**src/rtl/serial_add_ctrl.sv**
```systemverilog
// Bit-serial adder sequencer: one shared full-adder slice (two half adders + OR) walks WIDTH bits LSB first.
// Optional macro SERIAL_ADD_OVF_EN adds a registered signed-overflow output (ovf).

module half_adder (
    input  logic x,
    input  logic y,
    output logic s,
    output logic c
);
    assign s = x ^ y;
    assign c = x & y;
endmodule

module serial_add_ctrl #(
    parameter int WIDTH = 8
) (
    input  logic             clk,
    input  logic             rst_n,
    input  logic             start,
    input  logic [WIDTH-1:0] a,
    input  logic [WIDTH-1:0] b,
    output logic             busy,
    output logic             done,
    output logic [WIDTH-1:0] sum,
    output logic             cout
`ifdef SERIAL_ADD_OVF_EN
    ,
    output logic             ovf
`endif
);
    localparam int CW = $clog2(WIDTH + 1);

    typedef enum logic [1:0] {IDLE, RUN, DONE} state_t;

    state_t           state, state_nxt;
    logic [WIDTH-1:0] a_sr, b_sr, sum_r;
    logic [CW-1:0]    cnt;
    logic             carry, cout_r;
    logic             s1, c1, s, c2, c;
    logic             last;

    half_adder u_ha0 (.x(a_sr[0]), .y(b_sr[0]), .s(s1), .c(c1));
    half_adder u_ha1 (.x(s1),      .y(carry),   .s(s),  .c(c2));

    assign c    = c1 | c2;
    assign last = (cnt == CW'(WIDTH - 1));

    always_comb begin
        state_nxt = state;
        case (state)
            IDLE:    if (start) state_nxt = RUN;
            RUN:     if (last) state_nxt = DONE;
            DONE:    state_nxt = IDLE;
            default: state_nxt = IDLE;
        endcase
    end

    always_ff @(posedge clk or negedge rst_n) begin
        if (!rst_n) state <= IDLE;
        else        state <= state_nxt;
    end

    // Datapath: capture on accepted start, then shift one bit per RUN cycle.
    always_ff @(posedge clk or negedge rst_n) begin
        if (!rst_n) begin
            a_sr   <= '0;
            b_sr   <= '0;
            sum_r  <= '0;
            carry  <= 1'b0;
            cout_r <= 1'b0;
            cnt    <= '0;
        end else if (state == IDLE && start) begin
            a_sr  <= a;
            b_sr  <= b;
            carry <= 1'b0;
            cnt   <= '0;
        end else if (state == RUN) begin
            sum_r <= {s, sum_r[WIDTH-1:1]};
            a_sr  <= a_sr >> 1;
            b_sr  <= b_sr >> 1;
            carry <= c;
            cnt   <= cnt + 1'b1;
            if (last) cout_r <= c;
        end
    end

`ifdef SERIAL_ADD_OVF_EN
    logic ovf_r;

    // On the MSB step the slice inputs are the sign bits of both operands.
    always_ff @(posedge clk or negedge rst_n) begin
        if (!rst_n)
            ovf_r <= 1'b0;
        else if (state == RUN && last)
            ovf_r <= (a_sr[0] == b_sr[0]) & (s != a_sr[0]);
    end

    assign ovf = ovf_r;
`endif

    assign busy = (state == RUN);
    assign done = (state == DONE);
    assign sum  = sum_r;
    assign cout = cout_r;
endmodule

```
**config.mk**
```make
export PLATFORM = asap7
export DESIGN_NAME = serial_add_ctrl
export DESIGN_NICKNAME = d
export VERILOG_FILES = /design/src/rtl/serial_add_ctrl.sv
export SDC_FILE = /design/constraint.sdc
export NUM_CORES = 1
export LEC_CHECK = 0
export ABC_AREA = 1
export BUFFER_PORTS_ARGS = -buffer_cell BUFx2_ASAP7_75t_R
export CORE_AREA = 1 1 8.1 8.3
export CORNER = TC
export CTS_BUF_LIST = BUFx8_ASAP7_75t_R BUFx16f_ASAP7_75t_R
export DETAILED_ROUTE_END_ITERATION = 6
export DIE_AREA = 0 0 9.1 9.3
export GPL_TIMING_DRIVEN = 0
export PLACE_DENSITY_LB_ADDON = 0.1
export SYNTH_ARGS = -nofsm -noshare
export SYNTH_HDL_FRONTEND = slang
export SYNTH_HIERARCHICAL = 1
export SYNTH_MINIMUM_KEEP_SIZE = 0
export SYNTH_SLANG_ARGS = --single-unit
export TNS_END_PERCENT = 100
```
**constraint.sdc**
```tcl
# times in ps, capacitances in fF
create_clock -name clk -period 250 [get_ports clk]
set_input_delay 50 -clock clk [delete_from_list [all_inputs] [get_ports clk]]
set_output_delay 50 -clock clk [all_outputs]
set_load 5 [all_outputs]
```
==> results of run 1 <==
cell usage after synthesis (3+ instances only):
cell	number	share of area (%)
AND2x2	3	0.99
AO21x1	10	3.3
AO22x2	3	1.6
AOI21x1	3	1.3
DFFASRHQNx1	32	46
INVx1	32	5.3
NAND2x1	39	13
NAND2x2	8	4.4
NAND3x1	8	4.8
NAND3x2	5	5.5
NOR2x1	15	4.9
OAI21x1	4	1.8
power by group:
part           switching (mW)  leakage, nW  internal (mW)  total [mW]
sequential             0.0335         5.15          0.220       0.254
combinational           0.258         15.1          0.178       0.436
clock                  0.0542         1.53         0.0832       0.137
total                   0.346         21.8          0.481       0.827
metrics by stage:
step | hold slack, ps | cells
after detailed placement | 63.2 | 291
after global placement | 62.7 | 291
after floorplan | 28.8 | 210
after global routing | 20.6 | 303
final | 21.6 | 303
after CTS | 21.9 | 303
registers in the layout, summed over array words and instances, names as in the netlist:
signal  flops
carry       1
a_sr        8
b_sr        8
sum         8
cout        1
state       2
cnt         4
cell families (layout without fill, tap and decap cells):
kind of cell | after synthesis | count (layout) | synth area share [%]
compound gates | 21 | 21 | 8.39
flops | 32 | 32 | 45.6
xor+xnor | 2 | 2 | 1.32
buf+inv | 41 | 82 | 9.76
other cells | 1 | 32 | 0.164
simple gates | 82 | 82 | 34.8
what timing repair did:
action / in CTS / in global routing
setup endpoints to repair: 1 / 1
setup buffers: 4 / 1
resized for setup: 2 / 1
cell type report:
cell class	instances	area share (%)
Sequential cell	32	36.8
Multi-Input combinational cell	105	35.8
Timing Repair Buffer	34	7.95
Inverter	34	4.73
Tap cell	52	4.60
Tie cell	32	4.24
Clock buffer	6	3.18
Buffer	6	2.34
Clock inverter	2	0.354
path summary, 6_finish.rpt:
check,from,to,cells past startpoint
setup / recovery,state[0],busy,4
hold / removal,rst_n,sum[0],1
setup reg to reg,state[0],cnt[1],7
hold reg to reg,cnt[3],cnt[3],1
max in group asynchronous,rst_n,sum[7],1
min in group clk,b[7],b_sr[7],2
layer usage:
metal	vias up	GRT usage, %	part of all wire, %
M6	0	0	0
M3	70	11.4	48
M4	18	2.72	8.0
M5	0	2.20	4.5
M7	-	0	0
M2	914	14.6	39
M1	637	-	-
==> summary.md, run 1 <==
| Metric | Value |
|---|---|
| Outcome | `finished clean` |
| Hold Path Class | `in2async` |
| Worst EP arrival | `193 ps` |
| Worst Path Buf+Inv | `3` |
| Yosys warns | `34` |
| Cts hold-fix bufs | `0` |
| TritonCTS buffer count | `5` |
| Cell count after synthesis | `179` |
| Worst Tran Pin Value | `151 ps` |
| Worst vdd ir | `a little over 6 mV` |
| Post-layout util | `66.4%` |
| Layout area overhead | `24.1%` |
| RSZ-0062 raised after global routing | `no` |
| WP data required | `200 ps` |
| Vias per Instance | `5.41` |
| Layout cell share with drive strength beyond 1 | `28.3%` |
| Clock Path Buffers | `2` |
| Crit-path max cell delay | `68 ps` |
| Power density over the cells | `~25000 mW/mm^2` |
| Slew headroom | `53.0%` |
| Vias in the first global route | `between 1500 and 2000` |
| WL M4 | `between 30 and 40 microns` |
| Gr ovfl total | `0` |
| Leading cell type in the layout, fill and taps excluded | `NAND2x1` |
| Final hold violations | `0` |
| Area of the multi-input gates | `between 10 and 15 sq um` |
| Placed inst area | `31.6 sq um` |
| CTS root buffer | `BUFx8` |
| Dpl hpwl | `286 microns` |
| First-pass GRT wire length | `669 microns` |
| Depth of the CTS H-tree | `2` |
| Die Span X | `9.10 microns` |
| Initial DRC count | `21` |
| Initial Util | `53.6%` |
| Routed wire per std cell | `1.32 microns` |
| Fmax | `4110 MHz` |
| DRC | `0` |
| Setup crit end kind | `output port` |
| Clk slew on worst S/H paths | `between 10 and 15 ps` |
| RePlAce Congestion | `0.514` |
| Worst skew pair latency | `47 ps` |
| Startpoint types | `register` |
| Delay-heaviest family, CP | `flip-flops` |
| M3 WL post-DR | `~190 microns` |
| Clk sinks | `32` |
| Dominant synthesized flop cell | `DFFASRHQNx1` |
| Full die area | `84.6 sq um` |
| Synthesis-stage register bit count | `32` |
| Wl on M2 | `157 microns` |
| # nets final | `269` |
| Syn Area/Cell | `0.149 sq um` |
| GRT Resource Usage Total | `6.25%` |
| Final worst-path cycle share | `97.2%` |
| Max Cap Violations | `0` |
| Fin crit period | `243 ps` |
| First-pass detailed-route iteration total | `2` |
| Design area | `33.0 sq um` |
| CTS tree | `done` |
| Io pins | `30` |
| CP Cell Sequence | `INVx3, NAND2x2, INVx4, BUFx6f` |
| Flop-to-flop setup slack | `a little over 20 ps` |
| Critical path peak fanout | `11` |
| Final setup fails | `0` |
| Fillers | `approximately 290` |
| Max-slew violations | `0` |
| Clock Skew | `2.15 ps` |
| Buffers on Ports | `29` |
| Mapped cell area | `26.6 sq um` |
| Core Rows | `26` |
| Cell variety after synth | `25` |
| Design Power | `0.827 mW` |
| Setup TNS | `0 ps` |
| P_leak | `21.8 nW` |
| Via Count | `about 1600` |
| Die height | `9.30 microns` |
| Leading cell types in the layout, fill and taps excluded | `NAND2x1, INVx1, DFFASRHQNx1, TIEHIx1, BUFx2` |
| Core area | `49.7 sq um` |
| Slowest CP cell | `DFFASRHQNx1` |
| Dpl ws | `5.10 ps` |
| Post-synth ARST share | `100%` |
| Crit Path Class | `reg2out` |
| N_diodes | `0` |
| DRT antenna net count | `0` |
| Seq/Total Area, Yosys | `45.6%` |
| Largest net degree at the start of global routing | `33` |
| Final WS setup | `between 6 and 7 ps` |
| Routed wire length | `400 microns` |
| Reg area | `approximately 12 sq um` |
No activity file was read; power rests on OpenSTA's default activity.
==> inputs of run 2 (changes only) <==
==> constraint.sdc (replaced) <==
# times in ps, capacitances in fF
create_clock -name clk -period 265 [get_ports clk]
set_input_delay 53 -clock clk [delete_from_list [all_inputs] [get_ports clk]]
set_output_delay 53 -clock clk [all_outputs]
set_load 5 [all_outputs]
==> run 2 against run 1 <==
Flip-flop and latch count stayed put. Register-to-register slack improved by 19 ps. Power fell by 5.1%. Sequential power fell by 6%. Cell count unchanged. Clock power shrank 6%. Core utilization is 0.23 points higher. Die area is the same. Worst hold slack better by 3.4 ps.
==> summary.md, run 2 (synthesis gave the netlist of run 1 again) <==
| Metric | Value |
|---|---|
| Slew headroom | `52.8% (-0.16 points)` |
| Initial DRC count | `18 (-14%)` |
| Leading cell type in the layout, fill and taps excluded | `NAND2x1` |
| Clk slew on worst S/H paths | `14 ps (about the same)` |
| Setup TNS | `0 ps (unchanged)` |
| Max Cap Violations | `0 (unchanged)` |
| Worst r2r path cells | `6 (-1)` |
| Fillers | `286 (+0.35%)` |
| Worst vdd ir | `5.25 mV (-13%)` |
| Layout area overhead | `24.5%` |
| Psw | `0.325 mW (-5.8%)` |
| RePlAce Congestion | `0.514 (unchanged)` |
| Clock Path Buffers | `2 (unchanged)` |
| RSZ-0062 raised after global routing | `no` |
| Clock Skew | `2.07 ps (-0.0749 ps)` |
| Vias per Instance | `5.34 (-1.3%)` |
| Wl on M2 | `156 microns (-0.64%)` |
| Layout cell share with drive strength beyond 1 | `28.3% (unchanged)` |
| # nets final | `269 (unchanged)` |
| Final setup fails | `0 (unchanged)` |
| Via Count | `1618 (-1.3%)` |
| Power density over the cells | `23700 mW/mm^2 (-5.5%)` |
| Crit Path Class | `reg2out` |
| Startpoint types | `register` |
| Comb pwr share | `53.0% (+0.3 points)` |
| Final hold slack | `25.0 ps (+3.38 ps)` |
| FF-to-FF Start | `state[1]` |
| Design Power | `0.785 mW (-5.1%)` |
| RR Endpoint | `b_sr[0]` |
| Fin crit period | `261 ps` |
| Seq pwr share | `30.5% (-0.2 points)` |
| Routed wire per std cell | `1.30 microns (-1.5%)` |
| Die height | `9.30 microns (unchanged)` |
| DRT antenna net count | `0 (unchanged)` |
| WP data required | `212 ps (+12 ps)` |
| CP Cell Sequence | `INVx3, NAND2x2, INVx4, BUFx12f, BUFx3` |
| N_diodes | `0 (unchanged)` |
| Net Sw Frac | `41.5% (-0.32 points)` |
| Worst Tran Pin Value | `151 ps (+0.500 ps)` |
| Clk sinks | `32 (unchanged)` |
| Leading cell types in the layout, fill and taps excluded | `NAND2x1, INVx1, DFFASRHQNx1, TIEHIx1, BUFx2` |
| Gr ovfl total | `0 (unchanged)` |
| Core Rows | `26 (unchanged)` |
| Flop-to-flop setup slack | `40 ps (+19 ps)` |
| Largest net degree at the start of global routing | `33 (unchanged)` |
| Initial Util | `53.6% (unchanged)` |
| Depth of the CTS H-tree | `2 (unchanged)` |
| Power Internal | `0.459 mW (-4.6%)` |
| First-pass GRT wire length | `662 microns (-1.0%)` |
| TritonCTS buffer count | `5 (unchanged)` |
| Io pins | `30 (unchanged)` |
| Worst EP arrival | `208 ps (+15 ps)` |
| Delay-heaviest family, CP | `buffers and inverters` |
| Die Span X | `9.10 microns (unchanged)` |
| Final hold violations | `0 (unchanged)` |
| WL M4 | `32 microns (unchanged)` |
| Setup crit end kind | `output port` |
| P_leak | `22.0 nW (+1.1%)` |
| CTS root buffer | `BUFx8` |
| Critical path peak fanout | `10 (-1)` |
| Post-layout util | `66.7% (+0.23 points)` |
| Fmax | `3830 MHz` |
| Max-slew violations | `0 (unchanged)` |
| Hold Path Class | `in2async` |
| Slowest CP cell | `DFFASRHQNx1` |
| Worst skew pair latency | `46 ps (about the same)` |
| Design area | `33.1 sq um (+0.35%)` |
| CTS tree | `done` |
| DRC | `0 (unchanged)` |
| Worst Path Buf+Inv | `4 (+1)` |
| Buffers on Ports | `29 (unchanged)` |
| Clock Power Share | `16.5% (about the same)` |
| Crit-path max cell delay | `67 ps (-2 ps)` |
| First-pass detailed-route iteration total | `3 (+1)` |
| Full die area | `84.6 sq um (unchanged)` |
| M3 WL post-DR | `186 microns (-3.1%)` |
| Final worst-path cycle share | `roughly 100%` |
| Placed inst area | `31.6 sq um (unchanged)` |
| Routed wire length | `394 microns (-1.5%)` |
| Vias in the first global route | `1497 (-0.53%)` |
| GRT Resource Usage Total | `6.18% (-0.070 points)` |
| Core area | `49.7 sq um (unchanged)` |
| Dpl hpwl | `286 microns (unchanged)` |
| Outcome | `finished clean` |
run 2: final cells by class:
| cell class | count | area [sq um] | area share [%] |
|---|---|---|---|
| sequential | 32 | 12.1 | 36.6 |
| multi-input combinational | 105 | 11.8 | 35.7 |
| timing repair buffer | 33 | 2.48 | 7.49 |
| tie | 32 | 1.40 | 4.23 |
| clock buffer | 6 | 1.05 | 3.17 |
| clock inverter | 2 | 0.117 | 0.352 |
| buffer | 7 | 1.04 | 3.13 |
| tap | 52 | 1.52 | 4.58 |
| inverter | 34 | 1.56 | 4.71 |
run 2: worst max-delay path by stage:
stage              from    to  slack, ps  cells past startpoint
6_report       state[0]  busy          4                      5
5_1_grt        state[0]  busy        0.9                      5
4_1_cts        state[0]  busy          2                      5
3_5_place_dp   state[1]  busy         17                      4
3_3_place_gp   state[1]  busy         18                      4
2_1_floorplan  state[1]  busy         53                      3
run 2: what timing repair did:
| item | CTS | global route |
|---|---|---|
| hold buffers | 0 | 0 |
| endpoints found under the setup margin | 1 | 1 |
| hold endpoints to repair | 0 | 0 |
| gates cloned | 0 | 0 |
| resized for setup | 0 | 1 |
| setup buffers | 3 | 1 |
run 2: per-stage QoR:
stage          worst slack [ps]  instances
2_1_floorplan              53.4        210
3_3_place_gp               18.1        291
3_5_place_dp               17.1        291
4_1_cts                    1.68        302
5_1_grt                   0.908        303
6_report                   4.03        303
run 2: power by group through the flow:
stage | registers (mW) | clock network [mW] | logic, mW
after floorplan | 0.240 | 0 | 0.350
after global placement | 0.243 | 0 | 0.403
after detailed placement | 0.243 | 0 | 0.404
after CTS | 0.240 | 0.131 | 0.415
after global routing | 0.242 | 0.135 | 0.436
final | 0.239 | 0.129 | 0.416
run 2: routing by layer:
metal	track usage [%]	vias to the layer above	part of all wire, %
M7	0	-	0
M6	0	0	0
M5	2.20	0	4.6
M4	2.72	18	8.1
M3	11.2	69	47
M2	14.5	894	40
M1	-	637	-
==> inputs of run 3 (changes only) <==
--- a/config.mk
+++ b/config.mk
@@ -14,6 +14,7 @@
 export DIE_AREA = 0 0 9.1 9.3
 export GPL_TIMING_DRIVEN = 0
 export PLACE_DENSITY_LB_ADDON = 0.1
+export REMOVE_ABC_BUFFERS = 1
 export SYNTH_ARGS = -nofsm -noshare
 export SYNTH_HDL_FRONTEND = slang
 export SYNTH_HIERARCHICAL = 1
==> run 3 against run 2 <==
The flow now finishes with violations (negative setup slack). Routed wire length decreased by 3.0%. Sequential share of layout area increased by 0.89 points. Cell count decreased by 2.0%. Non-clock buffer count decreased by 8. First-iteration DRC count decreased by 5.6%. Design area decreased by 2.4%. Flip-flop and latch count unchanged. Via count decreased by 2.3%. Fmax decreased by 1.8%. Highest routed layer unchanged.
==> summary.md, run 3 (synthesis gave the netlist of run 1 again) <==
| Metric | Value |
|---|---|
| Outcome | `finished, violations left` |
| Failing checks | `negative setup slack` |
| Clk slew on worst S/H paths | `14 ps (about the same)` |
| First-pass detailed-route iteration total | `2 (-1)` |
| Fmax | `3760 MHz (-1.8%)` |
| DRC | `0 (unchanged)` |
| Leading cell types in the layout, fill and taps excluded | `NAND2x1, INVx1, DFFASRHQNx1, TIEHIx1, BUFx2` |
| Layout area overhead | `21.5%` |
| Final hold violations | `0 (unchanged)` |
| Max Cap Violations | `0 (unchanged)` |
| Startpoint types | `register` |
| Routed wire length | `382 microns (-3.0%)` |
| DRT antenna net count | `0 (unchanged)` |
| Setup TNS | `-0.778 ps (-0.778 ps)` |
| WP data required | `212 ps (about the same)` |
| First-pass GRT wire length | `640 microns (-3.3%)` |
| TritonCTS buffer count | `5 (unchanged)` |
| Setup crit end kind | `output port` |
| Largest net degree at the start of global routing | `33 (unchanged)` |
| Buffers on Ports | `29 (unchanged)` |
| Clock Skew | `1.96 ps (-0.107 ps)` |
| RePlAce Congestion | `0.517 (+0.68%)` |
| Core Rows | `26 (unchanged)` |
| Slew headroom | `57.1% (+4.3 points)` |
| Die height | `9.30 microns (unchanged)` |
| Critical path peak fanout | `18 (+8)` |
| Leading cell type in the layout, fill and taps excluded | `NAND2x1` |
| Vias per Instance | `5.32 (-0.38%)` |
| RSZ-0062 raised after global routing | `yes` |
| Core area | `49.7 sq um (unchanged)` |
| Final setup fails | `1 (+1)` |
| Routed wire per std cell | `1.29 microns (-1.1%)` |
| Dpl hpwl | `251 microns (-12%)` |
| Max-slew violations | `0 (unchanged)` |
| Layout cell share with drive strength beyond 1 | `25.3% (-3.0 points)` |
| Initial Util | `53.6% (unchanged)` |
| Worst Tran Pin Value | `137 ps (-13.7 ps)` |
| Crit Path Class | `reg2out` |
| Vias in the first global route | `1518 (+1.4%)` |
| Final worst-path cycle share | `100% (+1.8 points)` |
| Finished Layout Cells | `297 (-2.0%)` |
| Die Span X | `9.10 microns (unchanged)` |
| P_leak | `20.6 nW (-6.4%)` |
| GRT Resource Usage Total | `6.08% (-0.10 points)` |
| CTS tree | `done` |
| N_diodes | `0 (unchanged)` |
| CTS root buffer | `BUFx8` |
| Worst EP arrival | `213 ps (+5 ps)` |
| Placed cell count | `284 (-2.4%)` |
| Via Count | `1580 (-2.3%)` |
| Full die area | `84.6 sq um (unchanged)` |
| Worst hold stages | `2` |
| Worst r2r path cells | `3 (-3)` |
| Worst vdd ir | `4.20 mV (-20%)` |
| Clock Path Buffers | `2 (unchanged)` |
| Fin crit period | `266 ps (+4.81 ps)` |
| Initial DRC count | `17 (-1)` |
| Io pins | `30 (unchanged)` |
| Depth of the CTS H-tree | `2 (unchanged)` |
| Gr ovfl total | `0 (unchanged)` |
| Hold Path Class | `in2reg` |
| Final WS setup | `-0.778 ps (-4.81 ps)` |
| Worst skew pair latency | `47 ps (about the same)` |
| # nets final | `263 (-2.2%)` |
| Power density over the cells | `23200 mW/mm^2 (-2.0%)` |
| Post-layout util | `65.1% (-1.6 points)` |
| Clk sinks | `32 (unchanged)` |
[run 3: cell types whose count changed in the layout (fill, tap and decap cells not counted), sizes merged]
cell | before | now
BUF | 46 | 38
NAND2 | 47 | 48
OAI21 | 4 | 5
[run 3: repair_timing]
item / in CTS / in global routing
pin swaps: 6 / 2
hold buffers: 0 / 0
setup buffers: 1 / 2
gates resized for setup: 6 / 0
cloned: 1 / 1
endpoints found under the setup margin: 18 / 12
[run 3: final timing paths]
kind                           from       to  slack, ps
max                        state[1]     busy       -0.8
min                            a[7]  a_sr[7]         25
max reg2reg                state[1]  a_sr[1]         32
min reg2reg                  cnt[3]   cnt[3]         62
max in group asynchronous     rst_n    carry        208
min in group asynchronous     rst_n  b_sr[1]         29
[run 3: per-stage QoR]
| step | worst slack [ps] | total power [mW] | instance area (sq um) | hold WS [ps] |
|---|---|---|---|---|
| 6_report | -0.778 | 0.751 | 32.3 | 25.5 |
| 5_1_grt | -7.24 | 0.781 | 32.3 | 24.1 |
| 4_1_cts | -10.6 | 0.752 | 32.0 | 24.9 |
| 3_5_place_dp | -30.7 | 0.614 | 30.5 | 62.5 |
| 3_3_place_gp | -30.7 | 0.612 | 30.5 | 62.0 |
| 2_1_floorplan | 0.976 | 0.559 | 26.9 | 31.8 |
[run 3: final cells by class]
class                           count  area (sq um)
Clock inverter                      2        0.0875
Timing Repair Buffer               32          2.51
Multi-Input combinational cell    107          12.0
Sequential cell                    32          12.1
Clock buffer                        6          1.05
Fill cell                         299          17.3
Tap cell                           52          1.52
Tie cell                           32          1.40
Inverter                           34          1.59
[run 3: critical path, cell delays in order, from the launching register on]
cell	delay (ps)
DFFASRHQNx1	80
NAND2x2	33
INVx6	24
BUFx6f	27
[run 3: where the power goes]
part,internal (mW),switching (mW)
registers,0.208,0.0320
clock network,0.0779,0.0476
logic,0.148,0.238
[run 3: metal layers]
| layer | vias up | track usage [%] | wire, microns |
|---|---|---|---|
| M7 | - | 0 | 0 |
| M6 | 0 | 0 | 0 |
| M5 | 0 | 2.70 | 17 |
| M4 | 22 | 2.92 | 32 |
| M3 | 53 | 11.1 | 178 |
| M2 | 878 | 13.5 | 153 |
| M1 | 627 | - | - |
